The PDK used here is ASAP7 with modified .lib files: the timing, capacitance and power values were changed, while the .lef, .gds and wire RC files are unchanged. All results below are for the modified .lib, and differ from what the original PDK gives.

$ cat src/rtl/branch_history_table_pkg.sv
// Shared constants for the branch history table: opcode, 2-bit counter
// encodings and the FSM state encoding.
package branch_history_table_pkg;

  localparam logic [6:0] OPC_BRANCH = 7'b1100011;

  localparam logic [1:0] CNT_SNT = 2'b00;
  localparam logic [1:0] CNT_WNT = 2'b01;
  localparam logic [1:0] CNT_WT  = 2'b10;
  localparam logic [1:0] CNT_ST  = 2'b11;

  typedef enum logic {
    ST_INIT = 1'b0,
    ST_RUN  = 1'b1
  } bht_state_e;

endpackage

$ cat src/rtl/branch_history_table_sat_counter2.sv
// Next-state function of a 2-bit saturating direction counter.
module sat_counter2
  import branch_history_table_pkg::*;
(
  input  logic [1:0] cur,
  input  logic       taken,
  output logic [1:0] nxt
);

  always_comb begin
    nxt = cur;
    if (taken && (cur != CNT_ST))
      nxt = cur + 2'd1;
    else if (!taken && (cur != CNT_SNT))
      nxt = cur - 2'd1;
  end

endmodule

$ cat src/rtl/branch_history_table.sv
// Direct-mapped table of 2-bit counters predicting branch direction at fetch
// and training on resolved outcomes; sweeps every entry to WNT after reset.
//
//   state | meaning
//   INIT  | writing WNT to entry r_init_idx, one entry per cycle
//   RUN   | predicting, training and counting statistics
module branch_history_table
  import branch_history_table_pkg::*;
#(
  parameter int IDX_BITS = 6,
  parameter int CNT_W    = 32
) (
  input  logic             clk,
  input  logic             rst_n,
  output logic             ready,
  input  logic             fetch_valid,
  input  logic [31:0]      fetch_pc,
  input  logic [6:0]       fetch_opcode,
  output logic             pred_valid,
  output logic             pred_taken,
  input  logic             resolve_valid,
  input  logic [31:0]      resolve_pc,
  input  logic             resolve_taken,
  input  logic             resolve_pred_taken,
  output logic             mispredict,
  output logic [CNT_W-1:0] branch_count,
  output logic [CNT_W-1:0] mispredict_count
);

  localparam int ENTRIES = 1 << IDX_BITS;

  logic [1:0]          r_table [ENTRIES];
  bht_state_e          r_state;
  bht_state_e          w_state_nxt;
  logic [IDX_BITS-1:0] r_init_idx;
  logic                r_pred_valid;
  logic                r_pred_taken;
  logic [CNT_W-1:0]    r_branch_count;
  logic [CNT_W-1:0]    r_mispredict_count;

  logic [IDX_BITS-1:0] w_fetch_idx;
  logic [IDX_BITS-1:0] w_res_idx;
  logic                w_run;
  logic                w_train;
  logic [1:0]          w_train_cnt;
  logic                w_we;
  logic [IDX_BITS-1:0] w_waddr;
  logic [1:0]          w_wdata;
  logic [1:0]          w_rd_cnt;
  logic                w_pred_valid_nxt;
  logic                w_unused_bits;

  assign w_fetch_idx = fetch_pc[IDX_BITS+1:2];
  assign w_res_idx   = resolve_pc[IDX_BITS+1:2];
  assign w_run       = (r_state == ST_RUN);
  assign w_train     = w_run & resolve_valid;
  assign mispredict  = resolve_valid & (resolve_taken != resolve_pred_taken);

  assign w_unused_bits = ^{fetch_pc[31:IDX_BITS+2], fetch_pc[1:0],
                           resolve_pc[31:IDX_BITS+2], resolve_pc[1:0]};

  sat_counter2 u_sat_counter2 (
    .cur   (r_table[w_res_idx]),
    .taken (resolve_taken),
    .nxt   (w_train_cnt)
  );

  // Single write port: the init sweep owns it in INIT, training in RUN.
  assign w_we    = rst_n & (!w_run | w_train);
  assign w_waddr = w_run ? w_res_idx : r_init_idx;
  assign w_wdata = w_run ? w_train_cnt : CNT_WNT;

  always_ff @(posedge clk) begin
    if (w_we)
      r_table[w_waddr] <= w_wdata;
  end

  // Write-first bypass when the resolve trains the entry being fetched.
  assign w_rd_cnt = (w_train && (w_res_idx == w_fetch_idx)) ? w_train_cnt
                                                            : r_table[w_fetch_idx];
  assign w_pred_valid_nxt = w_run & fetch_valid & (fetch_opcode == OPC_BRANCH);

  always_ff @(posedge clk) begin
    if (!rst_n) begin
      r_state    <= ST_INIT;
      r_init_idx <= '0;
    end else begin
      r_state <= w_state_nxt;
      if (!w_run)
        r_init_idx <= r_init_idx + 1'b1;
    end
  end

  always_comb begin
    w_state_nxt = r_state;
    case (r_state)
      ST_INIT: if (r_init_idx == {IDX_BITS{1'b1}}) w_state_nxt = ST_RUN;
      ST_RUN:  w_state_nxt = ST_RUN;
      default: w_state_nxt = ST_INIT;
    endcase
  end

  always_comb begin
    ready = (r_state == ST_RUN);
  end

  always_ff @(posedge clk) begin
    if (!rst_n) begin
      r_pred_valid       <= 1'b0;
      r_pred_taken       <= 1'b0;
      r_branch_count     <= '0;
      r_mispredict_count <= '0;
    end else begin
      r_pred_valid <= w_pred_valid_nxt;
      r_pred_taken <= w_pred_valid_nxt & w_rd_cnt[1];
      if (w_train && (r_branch_count != {CNT_W{1'b1}}))
        r_branch_count <= r_branch_count + 1'b1;
      if (w_run && mispredict && (r_mispredict_count != {CNT_W{1'b1}}))
        r_mispredict_count <= r_mispredict_count + 1'b1;
    end
  end

  assign pred_valid       = r_pred_valid;
  assign pred_taken       = r_pred_taken;
  assign branch_count     = r_branch_count;
  assign mispredict_count = r_mispredict_count;

endmodule

$ cat config.mk
export PLATFORM = asap7
export DESIGN_NAME = branch_history_table
export DESIGN_NICKNAME = d
export VERILOG_FILES = /design/src/rtl/branch_history_table_pkg.sv /design/src/rtl/branch_history_table_sat_counter2.sv /design/src/rtl/branch_history_table.sv
export SDC_FILE = /design/constraint.sdc
export NUM_CORES = 1
export LEC_CHECK = 0
export CELL_PAD_IN_SITES_DETAIL_PLACEMENT = 2
export CELL_PAD_IN_SITES_GLOBAL_PLACEMENT = 2
export CORE_ASPECT_RATIO = 1.4
export CORE_MARGIN = 1
export CORE_UTILIZATION = 37
export CORNER = WC
export DETAILED_ROUTE_END_ITERATION = 10
export DONT_BUFFER_PORTS = 1
export GPL_TIMING_DRIVEN = 0
export PLACE_DENSITY_LB_ADDON = 0.1
export SYNTH_ARGS = -nofsm -noshare
export SYNTH_HDL_FRONTEND = slang
export SYNTH_SLANG_ARGS = --single-unit
export WC_NLDM_LIB_FILES = /design/modified/asap7sc7p5t_AO_RVT_SS_nldm_211120.lib /design/modified/asap7sc7p5t_INVBUF_RVT_SS_nldm_220122.lib /design/modified/asap7sc7p5t_OA_RVT_SS_nldm_211120.lib /design/modified/asap7sc7p5t_SIMPLE_RVT_SS_nldm_211120.lib /design/modified/asap7sc7p5t_SEQ_RVT_SS_nldm_220123.lib
$ cat constraint.sdc
# times in ps, capacitances in fF
create_clock -name clk -period 930 [get_ports clk]
set_clock_uncertainty 15 [all_clocks]
set_input_delay 186 -clock clk [delete_from_list [all_inputs] [get_ports clk]]
set_output_delay 186 -clock clk [all_outputs]
set_load 3 [all_outputs]
$ cat asap7_excerpts/config.mk
# Excerpt of asap7/config.mk
# The design's config.mk overrides what is set with ?=.
export DONT_USE_CELLS          = *x1p*_ASAP7* *xp*_ASAP7*
export DONT_USE_CELLS          += SDF* ICG*
export IO_PLACER_H             ?= M4
export IO_PLACER_V             ?= M5
export MIN_ROUTING_LAYER       ?= M2
export MIN_CLK_ROUTING_LAYER   ?= M4
export MAX_ROUTING_LAYER       ?= M7
$ cat asap7_excerpts/tech.lef
# Excerpt of asap7/lef/asap7_tech_1x_201209.lef
LAYER M2
  TYPE ROUTING ;
  DIRECTION HORIZONTAL ;
  WIDTH 0.018 ;
  PITCH 0.045 0.036 ;
END M2
LAYER M3
  TYPE ROUTING ;
  DIRECTION VERTICAL ;
  PITCH 0.036 ;
  WIDTH 0.018 ;
END M3
LAYER M4
  TYPE ROUTING ;
  DIRECTION HORIZONTAL ;
  PITCH 0.048 ;
  WIDTH 0.024 ;
END M4
LAYER M5
  TYPE ROUTING ;
  DIRECTION VERTICAL ;
  PITCH 0.048 ;
  WIDTH 0.024 ;
END M5
LAYER M6
  TYPE ROUTING ;
  DIRECTION HORIZONTAL ;
  PITCH 0.064 ;
  WIDTH 0.032 ;
END M6
LAYER M7
  TYPE ROUTING ;
  DIRECTION VERTICAL ;
  PITCH 0.064 ;
  WIDTH 0.032 ;
  TYPE ROUTING ;
  DIRECTION VERTICAL ;
END M7
# Excerpt of asap7/lef/asap7sc7p5t_28_R_1x_220121a.lef
SITE asap7sc7p5t
  CLASS CORE ;
  SIZE 0.054 BY 0.270 ;
END asap7sc7p5t
$ cat asap7_excerpts/setRC.tcl
# Excerpt of asap7/setRC.tcl
# Resistance in kohm and capacitance in fF, per um of wire. Final timing uses extracted values instead.
set_layer_rc -layer M2 -resistance 4.62311E-02 -capacitance 1.84542E-01
set_layer_rc -layer M3 -resistance 3.63251E-02 -capacitance 1.53955E-01
set_layer_rc -layer M4 -resistance 2.03083E-02 -capacitance 1.89434E-01
set_layer_rc -layer M5 -resistance 1.93005E-02 -capacitance 1.71593E-01
set_layer_rc -layer M6 -resistance 1.18619E-02 -capacitance 1.76146E-01
set_layer_rc -layer M7 -resistance 1.25311E-02 -capacitance 1.47030E-01
set_wire_rc -signal -resistance 3.23151E-02 -capacitance 1.73323E-01
set_wire_rc -clock -resistance 5.13971E-02 -capacitance 1.44549E-01
$ cat asap7_excerpts/modified/cells.lib
/* modified .lib: these are not the original PDK's values */
/* An excerpt, not the whole library; the values are the modified ones that the flow read. Cells:
   for some kinds of gate, the type with the most instances after synthesis (run 1). It also covers
   part of the worst setup path after layout (run 1). Delay tables are given for some arcs of that
   path, cut to the rows and columns near its slews and loads. Further tables are examples, with
   their first few index points only. All files have the units and conditions of the first.
   Everything else is left out. */
/* /design/modified/asap7sc7p5t_AO_RVT_SS_nldm_211120.lib (modified) */
library (asap7sc7p5t_AO_RVT_SS_nldm_211120) {
  delay_model : table_lookup;
  capacitive_load_unit (1,ff);
  leakage_power_unit : "1pW";
  time_unit : "1ps";
  voltage_unit : "1V";
  nom_voltage : 0.63;
  lu_table_template (delay_template_7x7_x1) {
    variable_1 : input_net_transition;
    variable_2 : total_output_net_capacitance;
  }
  cell (AO21x1_ASAP7_75t_R) {
    area : 0.08748;
    leakage_power () {
      value : 1611.53;
    }
    pin (Y) {
      direction : output;
      function : "(A1 * A2) + (B)";
      timing () {
        related_pin : "A1";
        timing_sense : positive_unate;
        timing_type : combinational;
        cell_rise (delay_template_7x7_x1) {
          index_1 ("5, 10, 20");
          index_2 ("0.72, 1.44, 2.88");
          values ( \
            "30.1724, 36.5929, 48.4219", \
            "31.7164, 38.1407, 49.968", \
            "34.7027, 41.0851, 52.9163" \
          );
        }
      }
    }
    pin (A1) {
      direction : input;
      capacitance : 0.473346;
    }
    pin (A2) {
      direction : input;
      capacitance : 0.485992;
    }
    pin (B) {
      direction : input;
      capacitance : 0.48681;
    }
  }
}
/* /design/modified/asap7sc7p5t_INVBUF_RVT_SS_nldm_220122.lib (modified) */
library (asap7sc7p5t_INVBUF_RVT_SS_nldm_211120) {
  lu_table_template (delay_template_7x7_x1) {
    variable_1 : input_net_transition;
    variable_2 : total_output_net_capacitance;
  }
  cell (BUFx2_ASAP7_75t_R) {
    area : 0.0729;
    leakage_power () {
      value : 2809.99;
    }
    pin (Y) {
      direction : output;
      function : "A";
    }
    pin (A) {
      direction : input;
      capacitance : 0.602735;
    }
  }
  cell (BUFx3_ASAP7_75t_R) {
    area : 0.08748;
    pin (Y) {
      direction : output;
      function : "A";
      timing () {
        related_pin : "A";
        timing_sense : positive_unate;
        timing_type : combinational;
        cell_fall (delay_template_7x7_x1) {
          index_1 ("20, 40, 80");
          index_2 ("1.44, 2.88, 5.76");
          values ( \
            "36.1037, 40.1716, 46.9565", \
            "44.447, 48.484, 55.2944", \
            "57.1607, 61.5847, 68.6934" \
          );
        }
      }
    }
    pin (A) {
      direction : input;
      capacitance : 0.699371;
    }
  }
  cell (INVx1_ASAP7_75t_R) {
    area : 0.04374;
    leakage_power () {
      value : 693.015;
    }
    pin (Y) {
      direction : output;
      function : "!A";
      timing () {
        related_pin : "A";
        timing_sense : negative_unate;
        timing_type : combinational;
        cell_rise (delay_template_7x7_x1) {
          index_1 ("5, 10");
          index_2 ("0.72, 1.44");
          values ( \
            "13.6124, 20.0339", \
            "16.0365, 22.5024" \
          );
        }
      }
    }
    pin (A) {
      direction : input;
      capacitance : 0.665581;
    }
  }
}
/* /design/modified/asap7sc7p5t_OA_RVT_SS_nldm_211120.lib (modified) */
library (asap7sc7p5t_OA_RVT_SS_nldm_211120) {
  lu_table_template (delay_template_7x7_x1) {
    variable_1 : input_net_transition;
    variable_2 : total_output_net_capacitance;
  }
  cell (OA21x2_ASAP7_75t_R) {
    area : 0.10206;
    leakage_power () {
      value : 2720.29;
    }
    pin (Y) {
      direction : output;
      function : "(A1 * B) + (A2 * B)";
      timing () {
        related_pin : "A1";
        timing_sense : positive_unate;
        timing_type : combinational;
        cell_rise (delay_template_7x7_x1) {
          index_1 ("5, 10");
          index_2 ("1.44, 2.88");
          values ( \
            "50.1275, 59.7592", \
            "52.6691, 62.3141" \
          );
        }
      }
    }
    pin (A1) {
      direction : input;
      capacitance : 0.451444;
    }
    pin (A2) {
      direction : input;
      capacitance : 0.477773;
    }
    pin (B) {
      direction : input;
      capacitance : 0.467815;
    }
  }
}
/* /design/modified/asap7sc7p5t_SIMPLE_RVT_SS_nldm_211120.lib (modified) */
library (asap7sc7p5t_SIMPLE_RVT_SS_nldm_211120) {
  lu_table_template (delay_template_7x7_x1) {
    variable_1 : input_net_transition;
    variable_2 : total_output_net_capacitance;
  }
  power_lut_template (power_template_7x7_x1) {
    variable_1 : input_transition_time;
    variable_2 : total_output_net_capacitance;
  }
  cell (AND2x2_ASAP7_75t_R) {
    area : 0.08748;
    leakage_power () {
      value : 3839.38;
    }
    pin (Y) {
      direction : output;
      function : "(A * B)";
      internal_power () {
        related_pin : "B";
        rise_power (power_template_7x7_x1) {
          index_1 ("5, 10, 20");
          index_2 ("1.44, 2.88, 5.76");
          values ( \
            "0.12774, 0.133306, 0.138249", \
            "0.126178, 0.131375, 0.136453", \
            "0.122911, 0.127725, 0.13252" \
          );
        }
      }
    }
    pin (A) {
      direction : input;
      capacitance : 0.349047;
    }
    pin (B) {
      direction : input;
      capacitance : 0.382503;
    }
  }
  cell (AND3x1_ASAP7_75t_R) {
    area : 0.08748;
    pin (Y) {
      direction : output;
      function : "(A * B * C)";
      timing () {
        related_pin : "C";
        timing_sense : positive_unate;
        timing_type : combinational;
        cell_rise (delay_template_7x7_x1) {
          index_1 ("40, 80");
          index_2 ("0.72, 1.44, 2.88");
          values ( \
            "55.6656, 63.621, 77.4201", \
            "63.9106, 72.0889, 86.2578" \
          );
        }
      }
    }
    pin (A) {
      direction : input;
      capacitance : 0.427961;
    }
    pin (B) {
      direction : input;
      capacitance : 0.398684;
    }
    pin (C) {
      direction : input;
      capacitance : 0.398068;
    }
  }
  cell (NAND2x1_ASAP7_75t_R) {
    area : 0.08748;
    leakage_power () {
      value : 1631.84;
    }
    pin (Y) {
      direction : output;
      function : "(!A) + (!B)";
      timing () {
        related_pin : "B";
        timing_sense : negative_unate;
        timing_type : combinational;
        cell_rise (delay_template_7x7_x1) {
          index_1 ("40, 80");
          index_2 ("0.72, 1.44, 2.88");
          values ( \
            "30.9614, 39.3795, 52.5581", \
            "41.236, 52.6783, 70.5182" \
          );
        }
      }
      internal_power () {
        related_pin : "B";
        rise_power (power_template_7x7_x1) {
          index_1 ("5, 10");
          index_2 ("0.72, 1.44, 2.88");
          values ( \
            "0.147092, 0.151693, 0.15504", \
            "0.141051, 0.146812, 0.150802" \
          );
        }
      }
    }
    pin (A) {
      direction : input;
      capacitance : 0.850907;
    }
    pin (B) {
      direction : input;
      capacitance : 0.850488;
    }
  }
  cell (NOR2x1_ASAP7_75t_R) {
    area : 0.08748;
    leakage_power () {
      value : 2299.3;
    }
    pin (Y) {
      direction : output;
      function : "(!A * !B)";
      timing () {
        related_pin : "A";
        timing_sense : negative_unate;
        timing_type : combinational;
        cell_rise (delay_template_7x7_x1) {
          index_1 ("5, 10, 20");
          index_2 ("0.72, 1.44");
          values ( \
            "13.8053, 18.4089", \
            "15.421, 20.0588", \
            "18.2182, 22.8906" \
          );
        }
      }
    }
    pin (A) {
      direction : input;
      capacitance : 0.82738;
    }
    pin (B) {
      direction : input;
      capacitance : 0.840976;
    }
  }
  cell (OR3x1_ASAP7_75t_R) {
    area : 0.08748;
    leakage_power () {
      value : 1850.68;
    }
    pin (Y) {
      direction : output;
      function : "(A) + (B) + (C)";
    }
    pin (A) {
      direction : input;
      capacitance : 0.52172;
    }
    pin (B) {
      direction : input;
      capacitance : 0.485358;
    }
    pin (C) {
      direction : input;
      capacitance : 0.485853;
    }
  }
  cell (OR3x2_ASAP7_75t_R) {
    area : 0.10206;
    pin (Y) {
      direction : output;
      function : "(A) + (B) + (C)";
      timing () {
        related_pin : "C";
        timing_sense : positive_unate;
        timing_type : combinational;
        cell_fall (delay_template_7x7_x1) {
          index_1 ("40, 80, 160");
          index_2 ("1.44, 2.88, 5.76");
          values ( \
            "101.94, 112.663, 129.613", \
            "113.029, 123.884, 140.924", \
            "129.03, 140.478, 158.304" \
          );
        }
      }
    }
    pin (A) {
      direction : input;
      capacitance : 0.522253;
    }
    pin (B) {
      direction : input;
      capacitance : 0.483322;
    }
    pin (C) {
      direction : input;
      capacitance : 0.511381;
    }
  }
  cell (OR5x1_ASAP7_75t_R) {
    area : 0.11664;
    pin (Y) {
      direction : output;
      function : "(A) + (B) + (C) + (D) + (E)";
      timing () {
        related_pin : "B";
        timing_sense : positive_unate;
        timing_type : combinational;
        cell_fall (delay_template_7x7_x1) {
          index_1 ("20, 40, 80, 160");
          index_2 ("0.72, 1.44");
          values ( \
            "110.363, 122.17", \
            "116.487, 128.316", \
            "129.762, 141.609", \
            "148.636, 160.865" \
          );
        }
      }
    }
    pin (A) {
      direction : input;
      capacitance : 0.458905;
    }
    pin (B) {
      direction : input;
      capacitance : 0.413002;
    }
    pin (C) {
      direction : input;
      capacitance : 0.411534;
    }
    pin (D) {
      direction : input;
      capacitance : 0.41275;
    }
    pin (E) {
      direction : input;
      capacitance : 0.448086;
    }
  }
  cell (XNOR2x2_ASAP7_75t_R) {
    area : 0.16038;
    leakage_power () {
      value : 2853.57;
    }
    pin (Y) {
      direction : output;
      function : "(A * B) + (!A * !B)";
      timing () {
        related_pin : "A";
        timing_sense : positive_unate;
        timing_type : combinational;
        when : "B";
        cell_rise (delay_template_7x7_x1) {
          index_1 ("5, 10");
          index_2 ("1.44, 2.88, 5.76");
          values ( \
            "42.8604, 50.7704, 64.4373", \
            "44.6392, 52.5519, 66.2202" \
          );
        }
      }
    }
    pin (A) {
      direction : input;
      capacitance : 0.866103;
    }
    pin (B) {
      direction : input;
      capacitance : 0.824439;
    }
  }
}
/* /design/modified/asap7sc7p5t_SEQ_RVT_SS_nldm_220123.lib (modified) */
library (asap7sc7p5t_SEQ_RVT_SS_nldm_220123) {
  lu_table_template (delay_template_7x7) {
    variable_1 : input_net_transition;
    variable_2 : total_output_net_capacitance;
  }
  power_lut_template (passive_power_template_7x1) {
    variable_1 : input_transition_time;
  }
  cell (DFFHQNx1_ASAP7_75t_R) {
    area : 0.2916;
    leakage_power () {
      value : 5163.11;
    }
    pin (QN) {
      direction : output;
      function : "IQN";
      timing () {
        related_pin : "CLK";
        timing_sense : non_unate;
        timing_type : rising_edge;
        cell_fall (delay_template_7x7) {
          index_1 ("20, 40");
          index_2 ("0.72, 1.44, 2.88, 5.76");
          values ( \
            "98.175, 109.136, 126.404, 151.553", \
            "107.193, 118.149, 135.42, 160.574" \
          );
        }
      }
    }
    pin (CLK) {
      direction : input;
      capacitance : 0.527033;
      internal_power () {
        when : "(!D * !QN)";
        fall_power (passive_power_template_7x1) {
          index_1 ("5, 10");
          values ( \
            "0.532536, 0.530055" \
          );
        }
      }
    }
    pin (D) {
      direction : input;
      capacitance : 0.619177;
    }
    ff (IQN,IQNN) {
      clocked_on : "CLK";
      next_state : "!D";
    }
  }
}
# results with the modified .lib
==> Yosys cells after proc, flatten, opt, wreduce, memory -nomap -nowiden <==
Memory sizes are Yosys's and may differ from the RTL's.
Index checks and enable logic that the tools add are counted.
{ "word_totals": {"ram_bits": 128, "register_bits": 73, "memories": 1} }
{ "mem_list": {"columns": ["memory", "words", "width", "rd", "rd_ports_with_merged_regs", "write_ports", "line_no", "text"], "rows": [
  ["r_table", 64, 2, 2, 0, 1, "branch_history_table.sv:32", "logic [1:0] r_table [ENTRIES];"]
]} }
{ "classes": {"reduce_logical": 9, "muxes": 9, "bitwise_logic": 8, "addsub": 5, "eq_ne": 7} }
{ "op_table": {"columns": ["cell", "n"], "rows": [
  ["32-bit by 1-bit adder with 32-bit output (second input constant)", 2],
  ["32-bit inequality test (second input constant)", 2],
  ["2-bit 2-to-1 mux", 4],
  ["7-bit equality test (second input constant)", 1],
  ["6-bit by 1-bit adder with 6-bit output (second input constant)", 1],
  ["1-bit AND", 6],
  ["6-bit equality test", 1],
  ["6-bit equality test (second input constant)", 1],
  ["1-bit logical AND", 6],
  ["6-bit 2-to-1 mux", 1],
  ["1-bit 2-to-1 mux", 3],
  ["2-bit by 1-bit adder with 2-bit output (second input constant)", 1],
  ["1-bit zero test", 2],
  ["2-bit inequality test (second input constant)", 1],
  ["1-bit one-hot mux with 2 select lines", 1],
  ["2-bit nonzero test", 1],
  ["2-bit by 1-bit subtractor with 2-bit output (second input constant)", 1],
  ["1-bit inequality test", 1],
  ["1-bit NOT", 1],
  ["1-bit bitwise OR", 1]
]} }

==> Logic depth before layout (Yosys ltp) <==
Gate-level depths: netlist (run 1).
An unclocked memory read counts as a cell.
{ "depth": {"word_depth": 7, "mapped_depth": 13, "depth_no_buf": 8} }

==> Cells and area by module <==
From an unflattened synthesis (run 1), not the netlist that was laid out.
{ "unflattened": {"hier_cells": 1371, "hier_area_um2": 160.847} }
{ "by_module_without_submodules": {"columns": ["mod", "n_inst", "cells_per_inst", "seq_area_each_um2", "area_each_um2"], "rows": [
  ["branch_history_table", 1, 1368, 58.612, 160.526],
  ["sat_counter2", 1, 3, 0.000, 0.321]
]} }

==> Least setup slack after synthesis (run 1) <==
OpenSTA, ideal clock, no wires.
{ "synth_path": {"path_kind": "input -> register", "start": "input port resolve_pc[2]", "end": "memory r_table[30][1]", "path_buffers": 4, "setup_time_ps": 13.7, "slack_ps": -115.2, "arrival_time_ps": 1016.5, "path_stages": 11, "path_cell_list": "BUFx3 BUFx2 OA211x2 OA21x2 OR4x1 OA211x2 OA211x2 OA211x2 BUFx2 BUFx2 AO21x1"} }
{ "synth_between": {"elab_chain_cells": 6, "elab_cells_between_ends": 11} }
{ "synth_rtl": {"columns": ["item", "line_no", "text"], "rows": [
  ["start: declaration", "branch_history_table.sv:22", "input logic [31:0] resolve_pc,"],
  ["parallel branches: the longest is 6 deep, another holds memory 64 x 2 bit", null, null],
  ["end: declaration", "branch_history_table.sv:32", null]
]} }
Parallel ways; which one is timed is not known.

==> Final worst setup path (run 1) <==
{ "layout_path": {"start": "register r_mispredict_count[2], in the netlist mispredict_count[2]", "end": "register r_mispredict_count[27], in the netlist mispredict_count[27]"} }
{ "layout_between": {"elab_chain_cells": 2, "elab_cells_between_ends": 3} }
{ "layout_rtl": {"columns": ["item", "line_no", "text"], "rows": [
  ["start: declaration", "branch_history_table.sv:39", "logic [CNT_W-1:0] r_mispredict_count;"],
  ["start signal: assignment", "branch_history_table.sv:119", "r_mispredict_count <= r_mispredict_count + 1'b1;"],
  ["parallel branches: the longest is 2 deep, another holds 32-bit by 1-bit adder with 32-bit output", null, null]
]} }
Parallel ways; which one is timed is not known.
A chain may end at the register's enable or synchronous reset.

==> The excerpt's cells in the synthesized netlist (run 1) <==
{ "synth_cells_by_type": {"columns": ["lib_cell", "n", "area_um2"], "rows": [
  ["DFFHQNx1", 201, 58.612],
  ["INVx1", 194, 8.486],
  ["NAND2x1", 184, 16.096],
  ["AND2x2", 142, 12.422],
  ["AO21x1", 117, 10.235],
  ["BUFx2", 107, 7.800],
  ["OA21x2", 88, 8.981],
  ["AND3x1", 59, 5.161],
  ["OR3x1", 55, 4.811],
  ["XNOR2x2", 31, 4.972],
  ["NOR2x1", 22, 1.925],
  ["OR5x1", 7, 0.816],
  ["BUFx3", 3, 0.262],
  ["OR3x2", 1, 0.102],
  ["other types (22)", 215, 25.209],
  ["all cells", 1426, 165.891]
]} }

==> Slew, load and delay along the final worst setup path (run 1) <==
Extracted parasitics: loads include the wires, and delays are computed at the effective capacitance, not at the whole load.
{ "layout_launch": {"path_kind": "register -> register", "launch_clock_arrival_ps": 146.7} }
{ "layout_arcs": {"columns": ["lib_cell", "arc", "edges", "wire_delay_in_ps", "input_slew_ps", "output_load_fF", "arc_delay_ps", "t_out_ps"], "rows": [
  ["DFFHQNx1", "CLK -> QN", "rise -> fall", 0.0, 31.1, 1.48, 114.6, 261.2],
  ["OR3x2", "C -> Y", "fall -> fall", 0.1, 53.3, 3.55, 120.1, 381.5],
  ["OR4x1", "D -> Y", "fall -> fall", 0.6, 58.3, 1.42, 119.5, 501.6],
  ["OR4x1", "A -> Y", "fall -> fall", 0.2, 51.3, 1.26, 108.2, 610.0],
  ["OR5x1", "B -> Y", "fall -> fall", 0.1, 47.6, 0.84, 120.9, 730.9],
  ["BUFx3", "A -> Y", "fall -> fall", 0.1, 46.0, 1.74, 47.2, 778.2],
  ["OR4x2", "C -> Y", "fall -> fall", 0.2, 17.3, 1.49, 120.6, 898.9],
  ["OR3x1", "A -> Y", "fall -> fall", 0.1, 46.7, 1.63, 95.2, 994.3],
  ["NAND2x1", "B -> Y", "fall -> rise", 0.2, 49.2, 0.49, 30.4, 1024.9],
  ["AND3x1", "C -> Y", "rise -> rise", 0.0, 43.3, 0.66, 55.6, 1080.5]
]} }
{ "layout_path_end": {"arrival_time_ps": 1080.6, "t_required_ps": 1031.7, "slack_ps": -48.9} }

# results with the modified .lib
==> reports/results.ini, run 1 <==
[cts]
tritoncts=done
cts.sinks=201
clk_path_buf_depth=3
cts_made_buffers=13
clk-insertion-delay-late_ps=147
cts.clk_slew.worst_paths_ps=31
htreeDepth=1
cts.root.buffer_cell=BUFx8

[cells_and_area]
nets=1582
drive_gt1_share_pct=38.6
area_growth_pct=11.6
fillers=2891
diodes=0
post-route-util_pct=41.8

[floorplanning]
ios=145
die_x_um=19.9
start_util_pct=37.5
die-area_sq_um=538
dieHeight_um=27.1
core_area_sq_um=443
rows=92

[grt]
grt_pass1_wl_mm=7.20
grt_pass1_vias=11900
grt_usage_pct=11.1
grt.overflow.total=0
grt_max_degree=24

[timing]
rsz0062_at_grt=yes
final_max_slew_viol_count=0
hold_viol=0
fin_crit_sh_pct=105
worst_pin_slew_ps=244
fin_ws_ps=-48.9
setup_viol=72
fmax_mhz=1020
layout_min_cycle_time_ps=979
slew_headroom_pct=23.6

[outcome]
violations=negative setup slack
status=finished, violations left

[pwr]
pwr-share-clk_pct=46.5
swShare_pct=19.4
power_uw=522
vdd_drop_max_v=0.00172
seq_power_share_pct=45.9
power.leakage_nw=3870
internal_power_uw=417
pwr_density_cell_nw_per_um2=2820
combPwrFrac_pct=7.6
p_sw_uw=101

[routing]
drt_iter0_drc=170
vias_per_cell=7.27
drt-total-wl_mm=5.08
wl_per_cell_um=3.00
ant_nets=0
dr.pass1.iters=4
vias=12300
drc=0

[logic_synthesis]
syn-num-nets=1503
avgSynthCellArea_sq_um=0.116
synth_cell_types=36
ys_async_sr_fraction_pct=0
ys_warn_count=1
yosysSeqAreaShare_pct=35.3
ys_seq_elements=201
synth_area_sq_um=166
synthCells=1426
synthFlopType=DFFHQNx1

[critical_path]
path_class=flip-flop to flip-flop
cp.required_ps=1032
crit_arrival_ps=1081
path_max_fanout=6
end_kind=flip-flop
cp-start-kind=flip-flop

[worst_hold_path]
min_path_type=input port to flip-flop

[run]
drv_cap=0

[place]
port_buffers=0
routabilityCongestion=0.617
place_hpwl_mm=3.67

[logic make-up (layout without fill, tap and decap cells)]
family | after synthesis | in the layout | synth area share, %
AOI/OAI and AO/OA | 336 | 336 | 21.3
DFF | 201 | 201 | 35.3
xor gates and xnor gates | 32 | 32 | 3.09
and+or+nand+nor | 552 | 552 | 30.2
buffers and inverters | 305 | 390 | 10.0
[flip-flops by register name, indices dropped and copies added (netlist names)]
name              cells
branch_count         32
mispredict_count     32
pred_taken            1
pred_valid            1
r_init_idx            6
r_table             128
ready                 1
[power by group through the flow]
stage          Combinational, mW  Clock, mW  Sequential, mW
2_1_floorplan             0.0314          0           0.248
3_3_place_gp              0.0386          0           0.248
3_5_place_dp              0.0388          0           0.248
4_1_cts                   0.0390      0.246           0.239
5_1_grt                   0.0406      0.251           0.239
6_report                  0.0395      0.243           0.239
[cell usage in the layout, fill, tap and decap left out, types with 4 or more instances in the layout]
cell        n
OR4x2       4
DFFHQNx1  201
OA211x2    68
OR5x1       7
BUFx16f    10
BUFx4f      4
XNOR2x2    31
INVx1     191
OR2x2      34
BUFx2     138
OA21x2     88
AND3x1     59
AO21x1    117
BUFx6f      7
OR3x1      54
AO22x1     17
BUFx12f    14
NAND2x1   183
AND2x2    141
BUFx3      14
NAND3x1     4
OR4x1      24
OAI21x1    25
AOI21x1    11
NOR2x1     21
NOR3x1      9
[critical path, cell delays in order, from the launching register on]
cell      delay [ps]
DFFHQNx1         115
OR3x2            120
OR4x1            119
OR4x1            108
OR5x1            121
BUFx3             47
OR4x2            121
OR3x1             95
NAND2x1           30
AND3x1            56
[area by class of cell]
cell class / instances / area (sq um) / area share [%]
well taps: 184 / 5.37 / 2.90
inverters: 194 / 8.54 / 4.62
clock buffers: 20 / 5.23 / 2.83
flip-flops and latches: 201 / 58.6 / 31.7
multi-input cells: 920 / 90.9 / 49.1
plain buffers: 106 / 10.0 / 5.41
clock inverters: 1 / 0.0729 / 0.0394
repair buffers: 69 / 6.33 / 3.42
[layer usage]
metal  track usage, %  wire length [um]  vias to the layer above
M5               1.86               109                        0
M3               26.0              2780                      432
M4               2.57               293                       67
M6                  0                 0                        0
M1                  -                 -                     4795
M7                  0                 0                        -
M2               22.8              1900                     7029
[worst paths after layout]
check	slack (ps)	cells after the start	to	startpoint
min reg2reg	104	1	mispredict_count[31]	mispredict_count[31]
max	-49	9	mispredict_count[27]	mispredict_count[2]
min	58	1	pred_valid	fetch_opcode[6]
max reg2reg	-49	9	mispredict_count[27]	mispredict_count[2]
[cells in the mapped netlist (all sizes together), types with 2 or more instances]
master / count / area share [%]
OA33: 2 / 0.18
OR5: 8 / 0.57
NOR2: 22 / 1.2
INV: 194 / 5.1
AO22: 17 / 1.3
BUF: 111 / 4.9
AO21: 117 / 6.2
XNOR2: 31 / 3.0
AND2: 142 / 7.5
OR3: 56 / 3.0
AOI21: 11 / 0.77
OR2: 35 / 1.9
NAND2: 184 / 9.7
OA211: 68 / 4.8
AND4: 2 / 0.12
NOR3: 9 / 0.87
OA21: 88 / 5.4
OR4: 28 / 1.8
DFFHQN: 201 / 35
OAI21: 25 / 1.8
AO211: 2 / 0.28
AND5: 2 / 0.14
AO33: 2 / 0.18
AND3: 59 / 3.1
NAND3: 5 / 0.48
[through the flow]
step / hold WS [ps] / std cells / setup WS (ps) / TNS (ps) / instance area, sq um
2_1_floorplan: 98.2 / 1426 / -106 / -1208 / 167
3_3_place_gp: 104 / 1610 / -155 / -18058 / 173
3_5_place_dp: 104 / 1610 / -160 / -18648 / 173
4_1_cts: 51.4 / 1660 / -74.3 / -362 / 180
5_1_grt: 50.4 / 1695 / -78.4 / -3491 / 185
6_report: 57.8 / 1695 / -48.9 / -934 / 185
[repair_timing]
item / in CTS / in global routing
gates cloned: 0 / 8
hold buffers: 0 / 0
endpoints found under the setup margin: 93 / 131
resized for setup: 8 / 36
setup buffers: 31 / 30
pin swaps: 22 / 27
No activity file was read; power rests on OpenSTA's default activity.
==> inputs of run 2 (changes only) <==
--- a/config.mk
+++ b/config.mk
@@ -9,7 +9,7 @@
 export CELL_PAD_IN_SITES_GLOBAL_PLACEMENT = 2
 export CORE_ASPECT_RATIO = 1.4
 export CORE_MARGIN = 1
-export CORE_UTILIZATION = 37
+export CORE_UTILIZATION = 41
 export CORNER = WC
 export DETAILED_ROUTE_END_ITERATION = 10
 export DONT_BUFFER_PORTS = 1
==> constraint.sdc (replaced) <==
# times in ps, capacitances in fF
create_clock -name clk -period 980 [get_ports clk]
set_clock_uncertainty 15 [all_clocks]
set_input_delay 196 -clock clk [delete_from_list [all_inputs] [get_ports clk]]
set_output_delay 196 -clock clk [all_outputs]
set_load 3 [all_outputs]
# results with the modified .lib
==> run 2 against run 1 <==
Compared with the run above: the flow now finishes without violations; final area down 2.9%; sequential power shrank 5%; sequential share of layout area up 0.93 points; die area is 8.9% lower; global-route usage is 0.55 points higher; setup slack gained 55 ps; critical endpoint is now r_table[12][0]; largest cell class unchanged; largest power group is now registers.
==> reports/results.ini, run 2 (same netlist as run 1, synthesis figures left out) <==
[grt]
grt_usage_pct=11.7  ; +0.55 points
grt_max_degree=25  ; +4.2%
grt_pass1_wl_mm=7.00  ; -2.7%
grt.overflow.total=0  ; unchanged
grt_pass1_vias=12000  ; +0.36%

[place]
place_hpwl_mm=3.60  ; -2.0%
routabilityCongestion=0.650  ; +5.5%
port_buffers=0  ; unchanged
dp.cells=1600  ; -0.62%
place_ws_ps=-125  ; +34.9 ps

[timing]
hold_viol=0  ; unchanged
setup_viol=0  ; -100%
worst_pin_slew_ps=252  ; +7.67 ps
final_max_slew_viol_count=0  ; unchanged
fmax_mhz=1030  ; +0.54%
layout_min_cycle_time_ps=974  ; -5.28 ps
fin_crit_sh_pct=99.3  ; -5.9 points
fin_ws_ps=6.39  ; +55.3 ps
slew_headroom_pct=21.2  ; -2.4 points

[floorplanning]
ios=145  ; unchanged
rows=87  ; -5.4%
core_area_sq_um=398  ; -10%
die_x_um=19  ; -4.5%
dieHeight_um=25.8  ; -4.6%
start_util_pct=41.7  ; +4.2 points
die-area_sq_um=490  ; -8.9%

[critical_path]
path_max_fanout=10  ; +4
r2r-end=r_table[12][0]
end_kind=flip-flop
r2r_slack_ps=6  ; +55 ps
cp.required_ps=1103  ; +71 ps
crit_arrival_ps=1097  ; +16 ps
cp-start-kind=flip-flop
reg2reg_from=r_table[19][1]
r2r_cells=9  ; unchanged
path_class=flip-flop to flip-flop

[routing]
wl_m3_mm=2.66  ; -4.2%
drt-total-wl_mm=4.86  ; -4.5%
wl_per_cell_um=2.93  ; -2.3%
drt_iter0_drc=193  ; +14%
dr.pass1.iters=3  ; -1
wl_m2_mm=1.77  ; -6.6%
m4WireLength_um=334  ; +14%
ant_nets=0  ; unchanged
drc=0  ; unchanged
vias=12400  ; +1.0%
vias_per_cell=7.51  ; +3.3%

[cells_and_area]
diodes=0  ; unchanged
layout_common_cells=DFFHQNx1 (201), INVx1 (192), NAND2x1 (183), AND2x2 (142), BUFx2 (134)
fillers=2681  ; -7.3%
drive_gt1_share_pct=37.3  ; -1.3 points
post-route-util_pct=45.1  ; +3.3 points
area_growth_pct=8.40
largest-register=r_table
final_common_cell=DFFHQNx1
final_cells=1658  ; -2.2%
largest_register_ffs=128  ; unchanged
nets=1554  ; -1.8%

[worst_hold_path]
hold_end=pred_valid
min-delay-start=fetch_opcode[6]
min_path_type=input port to flip-flop
hold_depth=1  ; unchanged

[outcome]
status=finished clean

[cts]
htreeDepth=1  ; unchanged
cts.sinks=201  ; unchanged
tritoncts=done
clk-insertion-delay-late_ps=155  ; +8 ps
cts.root.buffer_cell=BUFx8
cts_made_buffers=13  ; unchanged
clk_path_buf_depth=3  ; unchanged
cts.clk_slew.worst_paths_ps=31  ; about the same

[pwr]
power.leakage_nw=3560  ; -8.1%
vdd_drop_max_v=0.00136  ; -21%
pwr_density_cell_nw_per_um2=2670  ; -5.3%

[run]
drv_cap=0  ; unchanged

-- run 2: final cells by class --
| cell class | count | area, sq um | area share [%] |
|---|---|---|---|
| buffer | 109 | 8.73 | 4.86 |
| clock buffer | 19 | 4.61 | 2.56 |
| clock inverter | 3 | 0.802 | 0.446 |
| inverter | 194 | 8.53 | 4.74 |
| multi-input combinational | 920 | 90.7 | 50.4 |
| sequential | 201 | 58.6 | 32.6 |
| tap | 174 | 5.07 | 2.82 |
| timing repair buffer | 38 | 2.78 | 1.55 |
-- run 2: critical path, stage by stage (launching register included) --
cell	delay, ps
DFFHQNx1	132
NAND2x1	31
OA211x2	99
OA21x2	66
OR4x1	119
OA211x2	132
OR4x1	109
AO211x2	84
BUFx2	87
OA21x2	80
-- run 2: worst max path at each step --
stage | depth (start not counted) | start | slack [ps] | end
2_1_floorplan | 10 | mispredict_count[0] | -56 | mispredict_count[27]
3_3_place_gp | 9 | resolve_pc[3] | -122 | r_table[10][0]
3_5_place_dp | 9 | resolve_pc[3] | -125 | r_table[12][0]
4_1_cts | 9 | mispredict_count[1] | -17 | mispredict_count[27]
5_1_grt | 8 | mispredict_count[0] | -7 | mispredict_count[27]
6_report | 9 | r_table[19][1] | 6 | r_table[12][0]
-- run 2: power by group --
group / switching [mW] / internal, mW / total, mW
Combinational: 0.0165 / 0.0173 / 0.0362
Sequential: 0.000518 / 0.226 / 0.227
Clock: 0.0819 / 0.134 / 0.216
-- run 2: through the flow --
stage / cell area, sq um / hold slack, ps / total power, mW / TNS, ps
floorplan: 167 / 98.2 / 0.265 / -56.3
global placement: 172 / 103 / 0.272 / -13674
detailed placement: 172 / 106 / 0.272 / -14207
CTS: 178 / 53.3 / 0.482 / -34.8
global route: 180 / 50.1 / 0.488 / -21.2
finish: 180 / 58.6 / 0.480 / 0
-- run 2: repair_timing --
action                                  CTS  global route
gates resized for setup                   3             1
endpoints found under the setup margin   15            15
setup buffers                            15            23
pin swaps                                15            13
hold buffers                              0             0
-- run 2: layer usage --
layer  vias to the layer above  part of all wire (%)  track usage (%)
M3                         498                    55             27.9
M4                          68                   6.9             2.77
M2                        7139                    37             23.3
M1                        4741                     -                -
M6                           0                     0                0
M5                           2                   1.7             1.77
M7                           -                     0                0
==> inputs of run 3 (changes only) <==
--- a/config.mk
+++ b/config.mk
@@ -15,6 +15,7 @@
 export DONT_BUFFER_PORTS = 1
 export GPL_TIMING_DRIVEN = 0
 export PLACE_DENSITY_LB_ADDON = 0.1
+export SETUP_SLACK_MARGIN = 15.0
 export SYNTH_ARGS = -nofsm -noshare
 export SYNTH_HDL_FRONTEND = slang
 export SYNTH_SLANG_ARGS = --single-unit
# results with the modified .lib
==> run 3 against run 2 <==
Compared with the run above: the flow now finishes with violations (negative setup slack); sequential power is essentially flat; fmax decreased by 2.1%; via count shrank 0.26%; final area is 0.15% higher; die area stayed put; sequential cell count did not move; first-iteration DRC count is 26% higher; total power rose by 1.2%; critical path depth did not move; setup slack lost 21 ps; sequential share of layout area barely moved; largest power group unchanged.
==> reports/results.ini, run 3 (same netlist as run 1, synthesis figures left out) <==
[routing]
vias_per_cell=7.50  ; about the same
wl_m3_mm=2.72  ; +2.1%
drt-total-wl_mm=4.89  ; +0.74%
drt_iter0_drc=244  ; +26%
drc=0  ; unchanged
m4WireLength_um=328  ; -1.8%
dr.pass1.iters=4  ; +1
wl_m2_mm=1.76  ; -0.96%
vias=12400  ; -0.26%
ant_nets=0  ; unchanged
wl_per_cell_um=2.96  ; +0.92%

[cts]
htreeDepth=1  ; unchanged
tritoncts=done
clk-insertion-delay-late_ps=147  ; -8 ps
cts.sinks=201  ; unchanged
cts.root.buffer_cell=BUFx8
cts_made_buffers=13  ; unchanged
cts.clk_slew.worst_paths_ps=33  ; +2 ps
clk_path_buf_depth=3  ; unchanged

[cells_and_area]
largest_register_ffs=128  ; unchanged
diodes=0  ; unchanged
multiInputGateArea_sq_um=90.7  ; unchanged
design_area_sq_um=180  ; +0.15%
fillers=2675  ; -0.22%
largest-register=r_table
drive_gt1_share_pct=37.2  ; -0.060 points
final_common_cell=DFFHQNx1
area_growth_pct=8.56
nets=1552  ; -0.13%
layout_common_cells=DFFHQNx1 (201), INVx1 (191), NAND2x1 (183), AND2x2 (142), BUFx2 (126)
seqCellArea_sq_um=58.6  ; unchanged

[critical_path]
critPathSlowestCell=OR4x2
crit_family=simple AND/OR/NAND/NOR gates
path_class=flip-flop to flip-flop
path_cells=OR3x2 -> OR4x1 -> OR4x1 -> OR5x1 -> BUFx3 -> OR4x2 -> OR3x1 -> NAND2x1 -> AND3x1
crit_arrival_ps=1097  ; about the same
cp.required_ps=1082  ; -21 ps
crit_top_cell=OR4x1
path_max_fanout=6  ; -4
path_buf_inv=1  ; unchanged
cp-start-kind=flip-flop
critPathMaxStageDelay_ps=132  ; about the same
end_kind=flip-flop

[place]
placed_cell_area_sq_um=172  ; +0.14%
place_hpwl_mm=3.60  ; about the same
port_buffers=0  ; unchanged
routabilityCongestion=0.648  ; -0.45%

[run]
drv_cap=0  ; unchanged

[timing]
fin_ws_ps=-14.4  ; -20.8 ps
hold_ws_ps=62.9  ; +4.33 ps
setup_viol=2  ; +2
layout_min_cycle_time_ps=994  ; +20.8 ps
final_max_slew_viol_count=0  ; unchanged
rsz0062_at_grt=yes
hold_viol=0  ; unchanged
fin_crit_sh_pct=101  ; +2.1 points
worst_pin_slew_ps=220  ; -31.7 ps
slew_headroom_pct=31.1  ; +9.9 points
fmax_mhz=1010  ; -2.1%

[pwr]
pwr_density_cell_nw_per_um2=2700  ; +1.0%
vdd_drop_max_v=0.00126  ; -6.9%
power.leakage_nw=3570  ; +0.23%

[outcome]
violations=negative setup slack
status=finished, violations left

[floorplanning]
start_util_pct=41.7  ; unchanged
die-area_sq_um=490  ; unchanged
die_x_um=19  ; unchanged
rows=87  ; unchanged
core_area_sq_um=398  ; unchanged
ios=145  ; unchanged
dieHeight_um=25.8  ; unchanged

[worst_hold_path]
min_path_type=input port to flip-flop

[grt]
grt_max_degree=26  ; +4.0%
grt_usage_pct=11.8  ; +0.12 points
grt_pass1_wl_mm=7.06  ; +0.77%
grt_pass1_vias=11900  ; -0.41%
grt.overflow.total=0  ; unchanged

-- run 3: changes by cell type in the layout (fill, tap and decap cells not counted), sizes merged --
cell	delta
BUF	-3
-- run 3: cell type report --
class	count	share of cell area, %
tap	174	2.82
inverter	194	4.74
multi-input combinational	920	50.4
clock buffer	18	2.64
clock inverter	3	0.437
timing repair buffer	36	1.46
sequential	201	32.5
buffer	109	5.00
-- run 3: layer usage --
metal	share of wire, %	global-route usage [%]	vias up
M1	-	-	4736
M2	36	23.3	7112
M3	56	28.3	507
M4	6.7	2.88	61
M5	1.8	1.83	0
M6	0	0	0
M7	0	0	-
-- run 3: where the power goes --
group | switching [mW] | internal, mW
clock | 0.0809 | 0.140
sequential | 0.000545 | 0.226
combinational | 0.0166 | 0.0177
total | 0.0981 | 0.384
-- run 3: worst paths after layout --
path	end	startpoint	slack (ps)	cells past startpoint
worst max register to register	mispredict_count[27]	mispredict_count[0]	-14	9
worst min register to register	mispredict_count[31]	mispredict_count[31]	102	1
worst min-delay path	pred_valid	fetch_opcode[6]	63	1
worst max-delay path	mispredict_count[27]	mispredict_count[0]	-14	9
-- run 3: repair_timing --
item                       in CTS  in global routing
pin swaps                      16                 13
setup buffers                  20                 16
hold buffers                    0                  0
setup endpoints to repair      52                 34
resized for setup               3                  4
-- run 3: through the flow --
stage,instances,setup WS [ps],power [mW],setup TNS [ps],util [%]
floorplan,1426,-56.3,0.265,-56.3,-
global placement,1600,-143,0.272,-16273,43.2
detailed placement,1600,-148,0.272,-16917,43.2
CTS,1639,-31.3,0.487,-58.4,44.9
global route,1655,-35.6,0.494,-90.4,45.2
finish,1655,-14.4,0.485,-23.6,45.2
